===== config.mk =====
export PLATFORM = asap7
export DESIGN_NAME = reg_scoreboard
export DESIGN_NICKNAME = d
export VERILOG_FILES = /design/src/rtl/reg_scoreboard_pkg.sv /design/src/rtl/wb_rr_arbiter.sv /design/src/rtl/reg_scoreboard.sv
export SDC_FILE = /design/constraint.sdc
export NUM_CORES = 1
export LEC_CHECK = 0
export ABC_AREA = 1
export BUFFER_PORTS_ARGS = -buffer_cell BUFx2_ASAP7_75t_R
export CORE_MARGIN = 0.75
export CORE_UTILIZATION = 49
export CORNER = BC
export CTS_CLUSTER_SIZE = 20
export DETAILED_ROUTE_END_ITERATION = 8
export MAX_ROUTING_LAYER = M5
export PLACE_DENSITY_LB_ADDON = 0.12
export REMOVE_ABC_BUFFERS = 1
export SYNTH_ARGS = -nofsm -noshare
export SYNTH_HDL_FRONTEND = slang
export SYNTH_SLANG_ARGS = --single-unit

===== constraint.sdc =====
# times in ps, capacitances in fF
create_clock -name clk -period 240 [get_ports clk]
set_input_delay 48 -clock clk [delete_from_list [all_inputs] [get_ports clk]]
set_output_delay 48 -clock clk [all_outputs]
set_load 1 [all_outputs]

===== src/rtl/reg_scoreboard_pkg.sv =====
// Shared definitions for the register scoreboard: default widths and a one-hot check.
package reg_scoreboard_pkg;

  localparam int unsigned NREG_DEF     = 4;
  localparam int unsigned DATA_W_DEF   = 32;
  localparam int unsigned ONEHOT_MAX_W = 32;

  // True when exactly one bit is set; callers zero-extend narrower masks.
  function automatic logic is_onehot(input logic [ONEHOT_MAX_W-1:0] v);
    return (v != '0) && ((v & (v - ONEHOT_MAX_W'(1))) == '0);
  endfunction

endpackage


===== src/rtl/wb_rr_arbiter.sv =====
// Two-way round-robin arbiter for the shared register-file write port.
module wb_rr_arbiter (
  input  logic clk,
  input  logic rst,
  input  logic valid0,
  input  logic valid1,
  output logic ready0_c,
  output logic ready1_c
);

  // last_q = 1 means source 1 won most recently, so source 0 wins the next conflict.
  logic last_q;
  logic last_d;

  always_comb begin
    ready0_c = valid0 & (~valid1 | last_q);
    ready1_c = valid1 & (~valid0 | ~last_q);
    last_d   = last_q;
    if (ready0_c) begin
      last_d = 1'b0;
    end else if (ready1_c) begin
      last_d = 1'b1;
    end
  end

  always_ff @(posedge clk or negedge rst) begin
    if (!rst) begin
      last_q <= 1'b1;
    end else begin
      last_q <= last_d;
    end
  end

endmodule


===== src/rtl/reg_scoreboard.sv =====
// Register reservation scoreboard: RAW/WAW issue stall plus write-back arbitration
// onto the single register-file write port.
module reg_scoreboard
  import reg_scoreboard_pkg::*;
#(
  parameter int unsigned NREG   = NREG_DEF,
  parameter int unsigned DATA_W = DATA_W_DEF
) (
  input  logic              clk,
  input  logic              rst,
  input  logic              dec_valid,
  input  logic [NREG-1:0]   dec_rd_exp,
  input  logic [NREG-1:0]   dec_rs_exp,
  input  logic [NREG-1:0]   dec_wb_exp,
  input  logic              exec_stall,
  output logic              dec_stall,
  output logic              issue,
  input  logic              wb0_valid,
  input  logic [NREG-1:0]   wb0_exp,
  input  logic [DATA_W-1:0] wb0_data,
  output logic              wb0_ready,
  input  logic              wb1_valid,
  input  logic [NREG-1:0]   wb1_exp,
  input  logic [DATA_W-1:0] wb1_data,
  output logic              wb1_ready,
  output logic              rf_we,
  output logic [NREG-1:0]   rf_wb_exp,
  output logic [DATA_W-1:0] rf_wb_data,
  output logic [NREG-1:0]   w_reserve,
  output logic              err
);

  logic [NREG-1:0]   res_q, res_d;
  logic              rf_we_q, rf_we_d;
  logic [NREG-1:0]   rf_exp_q, rf_exp_d;
  logic [DATA_W-1:0] rf_data_q, rf_data_d;
  logic              err_q, err_d;

  logic              gnt_any;
  logic [NREG-1:0]   gnt_exp;
  logic [DATA_W-1:0] gnt_data;
  logic [NREG-1:0]   set_mask;
  logic [NREG-1:0]   clr_mask;
  logic              hazard;

  wb_rr_arbiter u_arb (
    .clk      (clk),
    .rst      (rst),
    .valid0   (wb0_valid),
    .valid1   (wb1_valid),
    .ready0_c (wb0_ready),
    .ready1_c (wb1_ready)
  );

  // Hazard uses registered reservations only; a same-cycle release does not bypass.
  always_comb begin
    hazard    = |((dec_rd_exp | dec_rs_exp | dec_wb_exp) & res_q);
    dec_stall = dec_valid & (exec_stall | hazard);
    issue     = dec_valid & ~dec_stall;
  end

  always_comb begin
    gnt_any   = wb0_ready | wb1_ready;
    gnt_exp   = wb0_ready ? wb0_exp  : wb1_exp;
    gnt_data  = wb0_ready ? wb0_data : wb1_data;
    set_mask  = issue   ? dec_wb_exp : '0;
    clr_mask  = gnt_any ? gnt_exp    : '0;

    // Clear wins over a simultaneous set on the same bit.
    res_d     = (res_q | set_mask) & ~clr_mask;

    rf_we_d   = gnt_any;
    rf_exp_d  = gnt_any ? gnt_exp  : rf_exp_q;
    rf_data_d = gnt_any ? gnt_data : rf_data_q;

    err_d = err_q;
    if (gnt_any && (!is_onehot(ONEHOT_MAX_W'(gnt_exp)) || (|(gnt_exp & ~res_q)))) begin
      err_d = 1'b1;
    end
    if (issue && (dec_wb_exp != '0) && !is_onehot(ONEHOT_MAX_W'(dec_wb_exp))) begin
      err_d = 1'b1;
    end
    if (|(set_mask & clr_mask)) begin
      err_d = 1'b1;
    end
  end

  always_ff @(posedge clk or negedge rst) begin
    if (!rst) begin
      res_q     <= '0;
      rf_we_q   <= 1'b0;
      rf_exp_q  <= '0;
      rf_data_q <= '0;
      err_q     <= 1'b0;
    end else begin
      res_q     <= res_d;
      rf_we_q   <= rf_we_d;
      rf_exp_q  <= rf_exp_d;
      rf_data_q <= rf_data_d;
      err_q     <= err_d;
    end
  end

  assign w_reserve  = res_q;
  assign rf_we      = rf_we_q;
  assign rf_wb_exp  = rf_exp_q;
  assign rf_wb_data = rf_data_q;
  assign err        = err_q;

endmodule


==> results of run 1 <==
==> critical path: cells and delay by family (launching register included) <==
| family | cells | cell delay [ps] |
|---|---|---|
| and+or+nand+nor | 3 | 47 |
| DFF | 1 | 54 |
| buffers and inverters | 2 | 35 |
==> state kept, by name, summed over array words and instances (netlist names) <==
name and cells:
rf_wb_data 32, rf_wb_exp 4, w_reserve 4, err 1, rf_we 1, u_arb.last_q 1
==> routing by layer <==
layer | GRT usage (%) | wire length (um)
M2 | 22.92 | 342
M3 | 20.10 | 400
M4 | 2.959 | 77
M5 | 4.492 | 62
M6 | - | 0
M7 | - | 0
==> synth_stat cells, types with 2 or more instances <==
library cell   n  share of area (%)
AO21x1        71                 16
BUFx6f         4                1.5
AOI211x1       2               0.92
NOR2x1        13                3.0
INVx4          3               0.69
NAND2x2        4                1.5
AND2x2         3               0.69
AO22x1         3                1.0
NOR2x2         2               0.77
OAI21x1        7                2.1
AOI21x1       13                4.0
INVx1         52                6.0
DFFASRHQNx1   43                 43
BUFx2         13                2.5
NAND2x1       10                2.3
AO22x2        29                 11
==> report_power, final <==
part / internal (uW) / total [uW] / switching [uW]
Combinational: 136 / 271 / 134
Sequential: 264 / 279 / 15.3
Clock: 64.6 / 155 / 90.6
Total: 465 / 705 / 240
==> area by class of cell <==
class / instances / area [um2] / share of cell area [%]
Clock inverter: 1 / 0.08748 / 0.1704
Tie cell: 43 / 1.881 / 3.664
Tap cell: 64 / 1.866 / 3.635
Multi-Input combinational cell: 162 / 17.31 / 33.71
Timing Repair Buffer: 144 / 10.69 / 20.82
Clock buffer: 7 / 0.6707 / 1.306
Inverter: 55 / 2.537 / 4.942
Sequential cell: 43 / 16.30 / 31.75
==> kinds of logic (layout without fill, tap and decap cells) <==
logic type	after synthesis	count (layout)	synth area share, %
DFF	43	43	42.82
and+or+nand+nor	35	35	9.345
adders and majority gates	1	1	0.3447
AOI/OAI and AO/OA	126	126	35.77
buffers and inverters	74	207	11.60
other	1	43	0.1149
==> worst max-delay path by stage <==
stage / cells past startpoint / end / from / slack [ps]
global route: 5 / wb1_ready / u_arb.last_q$_DFFE_PN1P_ / 2
CTS: 5 / wb1_ready / u_arb.last_q$_DFFE_PN1P_ / 11
finish: 5 / wb1_ready / u_arb.last_q$_DFFE_PN1P_ / 9
floorplan: 8 / err$_DFFE_PN0P_ / u_arb.last_q$_DFFE_PN1P_ / 8
global placement: 6 / wb1_ready / wb1_valid / 32
detailed placement: 6 / wb1_ready / wb1_valid / 30
==> cell usage in the layout, fill, tap and decap left out, types with 7 or more instances in the layout <==
master / synthesis / routed
BUFx2: 13 / 141
AOI21x1: 13 / 13
NOR2x1: 13 / 13
AO22x2: 29 / 29
NAND2x1: 10 / 10
OAI21x1: 7 / 7
DFFASRHQNx1: 43 / 43
INVx1: 52 / 52
TIEHIx1: 1 / 43
AO21x1: 71 / 71
BUFx3: 1 / 8
==> per-stage QoR <==
stage / setup WS [ps] / util [%] / hold WS [ps] / cell area (um2) / power, uW
floorplan: 8.116 / - / 22.21 / 38.02 / 442.7
global placement: 32.11 / 66.28 / 42.78 / 50.40 / 552.4
detailed placement: 29.82 / 66.28 / 42.87 / 50.40 / 554.3
CTS: 10.51 / 67.50 / 11.46 / 51.34 / 708.2
global route: 2.181 / 67.50 / 8.902 / 51.34 / 731.2
finish: 8.728 / 67.50 / 10.35 / 51.34 / 705.2
==> results.yml, run 1 <==
cells_and_area:
  nNetsFinal: 544
  fill_cells: 447
  drive_above_1_share_pct: 42.86
  fin_cells: 519
  diodes: 0
  area_growth_syn_to_layout_pct: 34.85
logic_synthesis:
  ys_seq_elements: 43
  synth_flop_cell: "DFFASRHQNx1"
  async_reset_ff_share_pct: 100.0
  yosysWarnings: 1
  syn_area_um2: 38.07
  synthDistinctLibCells: 24
  synthCells: 280
  postSynthAreaPerCell_um2: 0.1360
  seq_area_frac_synth_pct: 42.82
worst_setup_path:
  crit_type: "register to output pin"
  crit_path_start_kind: "register"
  cp.required_ps: 192
  regToRegSetupSlack_ps: 44
  cp_max_fo: 21
  ff2ff_path_depth: 9
  worst_path_largest_cell_delay_ps: 54
  r2r-start: "u_arb.last_q$_DFFE_PN1P_"
  path_common_cell: "NAND2x2"
  end_kind: "output pin"
  crit_path_cell_trace: "NAND2x2 > NAND2x2 > NAND2x2 > INVx4 > BUFx2"
  crit_slowest_cell: "DFFASRHQNx1"
  r2r-end: "err$_DFFE_PN0P_"
  cp_data_arrival_time_ps: 183
timing:
  finClkSkew_ps: 4.129
  post-route-min-period_ps: 231.3
  final_max_slew_viol_count: 0
  fin_crit_sh_pct: 96.36
  max_freq_mhz: 4324
  worstMarginPinSlew_ps: 114.4
  hold_viol: 0
  slew_headroom_pct: 64.26
  tns_ps: 0
  setup_viol: 0
  rsz0062_at_grt: "false"
global_route:
  grt_overflow: 0
  grt_pass1_vias: 3248
  grt_usage_pct: 13.40
  grt_max_degree: 66
  grt_pass1_wl_um: 1451
placed_design:
  dp_cells: 509
  gp_congestion: 0.5800
  hpwl_um: 680.3
  io_buffers: 135
detailed_routing:
  finalWirelength_um: 882
  vias: 3256
  ant_nets: 0
  wl_per_cell_um: 1.699
  drt-initial-drc-count: 102
  firstDrtPassIters: 3
  viasPerCell: 6.274
  drc: 0
clock_tree:
  root_buffer: "BUFx2"
  postCtsHoldBufs: 0
  clkLatencyLatePin_ps: 41
  clockBufferDepth: 2
  cts_buffers: 5
  cts_max_level: 2
  clk_pin_slew_worst_paths_ps: 32
  postCtsSetupBuffers: 2
  post_cts_resized: 0
  cts_sinks: 43
  cts_tree: "built"
floorplan:
  die_x_um: 10.31
  start_util_pct: 50.06
  core-area_um2: 76.05
  fp-row-count: 32
  die_h_um: 10.31
  die_area_um2: 106.4
  pin_count: 136
power:
  ir_drop_uv: 4185
  p_leak_uw: 0.02236
  p_per_area_nw_per_um2: 13740
run:
  drv_cap: 0
hold_path:
  hold_class: "primary input to async pin"
run_status:
  status: "completed"
No activity file was read; power rests on OpenSTA's default activity.
==> run 2: changes to the inputs <==
CORE_UTILIZATION = 45   (was 49)
RECOVER_POWER = 25   (was unset)
==> run 2 against run 1 <==
  * Clock skew is 0.62 ps lower
  * Sequential share of layout area hardly changed
  * Final cell count is 0.77% higher
  * Core utilization is 4.7 points lower
  * Count of clock-buffer cells in the layout is 1 lower
  * Wire length is 0.45% higher
  * Critical path depth stayed put
  * Die area is 7.6% higher
  * Sequential cell count stayed put
  * Combinational power hardly changed
==> results.yml, run 2 (synthesized netlist as in run 1, its figures left out) <==
worst_setup_path:
  regToRegSetupSlack_ps: 51
  worst_path_largest_cell_delay_ps: 53
  crit_path_cell_trace: "NAND2x2 > NAND2x2 > NAND2x2 > INVx5 > BUFx2"
  critPathTopFamily: "flip-flops"
  r2r-end: "err$_DFFE_PN0P_"
  path_common_cell: "NAND2x2"
  cp_max_fo: 25
  ff2ff_path_depth: 9
  crit_buf_inv: 2
  crit_slowest_cell: "DFFASRHQNx1"
  cp.required_ps: 192
  crit_type: "register to output pin"
  end_kind: "output pin"
  cp_data_arrival_time_ps: 171
  r2r-start: "u_arb.last_q$_DFFE_PN1P_"
  crit_path_start_kind: "register"
global_route:
  grt_pass1_vias: 3047
  grt_pass1_wl_um: 1381
  grt_overflow: 0
  grtUsagem2_pct: 21.83
  grtUsagem4_pct: 3.030
  grt_max_degree: 41
  top_usage_layer: "M2"
  grt_usage_pct: 12.30
  grtUsagem3_pct: 17.96
cells_and_area:
  largest_register_ffs: 32
  nNetsFinal: 547
  fin_cells: 523
  drive_above_1_share_pct: 43.11
  area_growth_syn_to_layout_pct: 34.89
  fill_cells: 486
  seqCellArea_um2: 16.30
  diodes: 0
  layout_common_cells: "142 x BUFx2, 71 x AO21x1, 52 x INVx1"
  final_common_cell: "BUFx2"
  multiInputGateArea_um2: 17.31
detailed_routing:
  drc: 0
  dr_wl_m4_um: 95
  ant_nets: 0
  finalWirelength_um: 886
  firstDrtPassIters: 3
  drt-initial-drc-count: 27
  wl_m3_um: 394
  m2_length_um: 339
  vias: 3240
  viasPerCell: 6.195
  wl_per_cell_um: 1.694
clock_tree:
  cts_tree: "built"
  cts_max_level: 2
  cts_buffers: 5
  cts_sinks: 43
  clkLatencyLatePin_ps: 40
  clockBufferDepth: 2
  clk_pin_slew_worst_paths_ps: 28
  root_buffer: "BUFx2"
floorplan:
  start_util_pct: 46.54
  core-area_um2: 81.79
  die_x_um: 10.70
  die_h_um: 10.70
  die_area_um2: 114.4
  fp-row-count: 33
  pin_count: 136
timing:
  tns_ps: 0
  max_freq_mhz: 4557
  hold_viol: 0
  finClkSkew_ps: 3.507
  post-route-min-period_ps: 219.4
  final_max_slew_viol_count: 0
  fin_ws_ps: 20.56
  fin_crit_sh_pct: 91.43
  worst_hold_slack_ps: 11.96
  slew_headroom_pct: 75.36
  setup_viol: 0
  worstMarginPinSlew_ps: 78.86
  rsz0062_at_grt: "false"
power:
  p_per_area_nw_per_um2: 13140
  p_leak_uw: 0.02226
  ir_drop_uv: 3724
run_status:
  status: "completed"
placed_design:
  gp_congestion: 0.5863
  io_buffers: 135
  hpwl_um: 687.3
  dp_cells: 512
  pre_cts_slack_ps: 22.23
run:
  drv_cap: 0
hold_path:
  hold_class: "primary input to async pin"
==> run 2: cell count changes in the layout (fill, tap and decap cells not counted), sizes merged <==
cell	delta
BUF	+2
==> run 2: cell type report <==
type	instances	share of cell area, %
Multi-Input combinational cell	162	33.70
Sequential cell	43	31.74
Timing Repair Buffer	147	21.18
Inverter	55	4.969
Tap cell	66	3.748
Tie cell	43	3.663
Clock buffer	6	0.8518
Clock inverter	1	0.1420
==> run 2: worst max path at each step <==
| stage | startpoint | endpoint | slack, ps | cells after the start |
|---|---|---|---|---|
| after floorplan | u_arb.last_q$_DFFE_PN1P_ | err$_DFFE_PN0P_ | 8 | 8 |
| after detailed placement | wb0_valid | wb1_ready | 22 | 5 |
| after global placement | wb0_valid | wb1_ready | 25 | 5 |
| final | u_arb.last_q$_DFFE_PN1P_ | wb1_ready | 21 | 5 |
| after CTS | u_arb.last_q$_DFFE_PN1P_ | wb1_ready | 8 | 5 |
| after global routing | u_arb.last_q$_DFFE_PN1P_ | wb1_ready | 13 | 5 |
==> run 2: repair_timing <==
action / CTS / global route
hold buffers: 0 / 0
endpoints found under the setup margin: 1 / 1
setup buffers: 2 / 2
resized for setup: 0 / 1
pin swaps: 1 / 0
==> run 2: per-stage QoR <==
step / power [uW] / cell area [um2] / util (%)
after detailed placement: 554.6 / 50.49 / 61.73
after floorplan: 442.7 / 38.02 / -
after global routing: 698.9 / 51.35 / 62.78
after global placement: 553.0 / 50.49 / 61.73
final: 674.7 / 51.35 / 62.78
after CTS: 675.2 / 51.18 / 62.57
==> run 2: per-layer routing <==
layer / vias up / share of wire (%)
M2: 1696 / 38
M4: 75 / 11
M6: 0 / 0
M7: - / 0
M3: 231 / 44
M1: 1238 / -
M5: 0 / 6.4
==> run 2: power breakdown <==
group	switching (uW)	internal, uW	leakage, uW
Combinational	135	138	0.0169
Sequential	15.1	264	0.00506
Clock	86.1	36.0	0.000310
==> run 3: changes to the inputs <==
clock period = 210 ps   (was 240 ps; I/O delays follow)
==> run 3 against run 2 <==
  * Die area did not move
  * Critical endpoint is now wb0_ready
  * Largest cell class unchanged
  * Combinational power rose by 21%
  * Largest power group is now combinational cells
  * Worst setup slack got worse by 14 ps
  * First-iteration DRC count rose by 100%
  * Non-clock buffer count rose by 10
  * Clock power rose by 44%
==> results.yml, run 3 (synthesized netlist as in run 1, its figures left out) <==
run_status:
  status: "completed"
detailed_routing:
  wl_per_cell_um: 1.693
  drt-initial-drc-count: 54
  finalWirelength_um: 904
  firstDrtPassIters: 3
  viasPerCell: 6.184
  vias: 3302
  ant_nets: 0
  drc: 0
cells_and_area:
  fin_cells: 534
  seqCellArea_um2: 16.30
  multiInputGateArea_um2: 17.31
  layout_common_cells: "140 x BUFx2, 71 x AO21x1, 52 x INVx1"
  drive_above_1_share_pct: 44.44
  nNetsFinal: 557
  largest_register_ffs: 32
  diodes: 0
  fill_cells: 509
  final_common_cell: "BUFx2"
  area_growth_syn_to_layout_pct: 38.45
global_route:
  grt_pass1_vias: 3240
  grt_overflow: 0
  grt_max_degree: 62
  grt_usage_pct: 12.81
  grt_pass1_wl_um: 1442
worst_setup_path:
  crit_path_start_kind: "register"
  critPathTopFamily: "flip-flops"
  crit_slowest_cell: "DFFASRHQNx1"
  worst_path_largest_cell_delay_ps: 53
  crit_type: "register to output pin"
  cp_data_arrival_time_ps: 161
  cp_max_fo: 5
  crit_buf_inv: 3
  end_kind: "output pin"
  crit_path_cell_trace: "NAND2x2 > NAND2x2 > BUFx4f > INVx4 > BUFx2"
  cp.required_ps: 168
  path_common_cell: "NAND2x2"
floorplan:
  die_x_um: 10.70
  die_h_um: 10.70
  pin_count: 136
  die_area_um2: 114.4
  core-area_um2: 81.79
  fp-row-count: 33
  start_util_pct: 46.54
timing:
  worst_hold_slack_ps: 3.856
  setup_viol: 0
  post-route-min-period_ps: 203.2
  worstMarginPinSlew_ps: 143.4
  finClkSkew_ps: 3.154
  tns_ps: 0
  hold_viol: 0
  final_max_slew_viol_count: 0
  max_freq_mhz: 4922
  rsz0062_at_grt: "true"
  slew_headroom_pct: 55.18
  fin_ws_ps: 6.841
  fin_crit_sh_pct: 96.74
clock_tree:
  cts_tree: "built"
  cts_max_level: 2
  cts_buffers: 5
  clk_pin_slew_worst_paths_ps: 29
  cts_sinks: 43
  clockBufferDepth: 2
  postCtsHoldBufs: 0
  clkLatencyLatePin_ps: 40
  root_buffer: "BUFx2"
power:
  p_leak_uw: 0.02364
  p_per_area_nw_per_um2: 15630
  ir_drop_uv: 3616
  power_uw: 823.7
placed_design:
  gp_congestion: 0.6091
  hpwl_um: 686.1
  io_buffers: 135
  dp_cells: 514
  pre_cts_slack_ps: 12.34
run:
  drv_cap: 0
hold_path:
  hold_class: "primary input to async pin"
[run 3: layout make-up]
class | count | share of cell area, %
Clock buffer | 7 | 1.272
Clock inverter | 1 | 0.1660
Inverter | 55 | 4.841
Multi-Input combinational cell | 162 | 32.84
Sequential cell | 43 | 30.93
Tap cell | 66 | 3.651
Tie cell | 43 | 3.568
Timing Repair Buffer | 157 | 22.74
[run 3: stage by stage]
stage | utilization [%] | cell area [um2]
detailed placement | 62.16 | 50.84
global placement | 62.16 | 50.84
global route | 64.44 | 52.71
CTS | 63.40 | 51.86
floorplan | - | 38.02
finish | 64.44 | 52.71
[run 3: final timing paths]
path / start / endpoint / slack [ps] / depth (start not counted)
hold / removal: rst / rf_wb_data[14]$_DFFE_PN0P_ / 4 / 1
setup reg to reg: u_arb.last_q$_DFFE_PN1P_ / err$_DFFE_PN0P_ / 16 / 9
hold reg to reg: rf_wb_exp[2]$_DFFE_PN0P_ / rf_wb_exp[2]$_DFFE_PN0P_ / 48 / 2
setup / recovery: u_arb.last_q$_DFFE_PN1P_ / wb0_ready / 7 / 5
max in group asynchronous: rst / rf_wb_data[19]$_DFFE_PN0P_ / 128 / 2
min in group clk: dec_wb_exp[1] / w_reserve[1]$_DFF_PN0_ / 17 / 3
[run 3: report_power, final]
part | leakage (uW) | internal [uW] | total, uW | switching (uW)
clock | 0.000554 | 73.9 | 176 | 103
combinational | 0.0180 | 170 | 331 | 161
sequential | 0.00506 | 302 | 316 | 14.7
total | 0.0236 | 546 | 824 | 278
[run 3: layer usage]
metal	track usage, %	routed length [um]
M5	4.395	69
M2	22.67	338
M3	18.29	403
M7	-	0
M4	3.175	93
M6	-	0
[run 3: timing repair]
action,CTS,global route
resized for setup,0,5
pin swaps,2,5
setup buffers,3,9
setup endpoints to repair,3,4
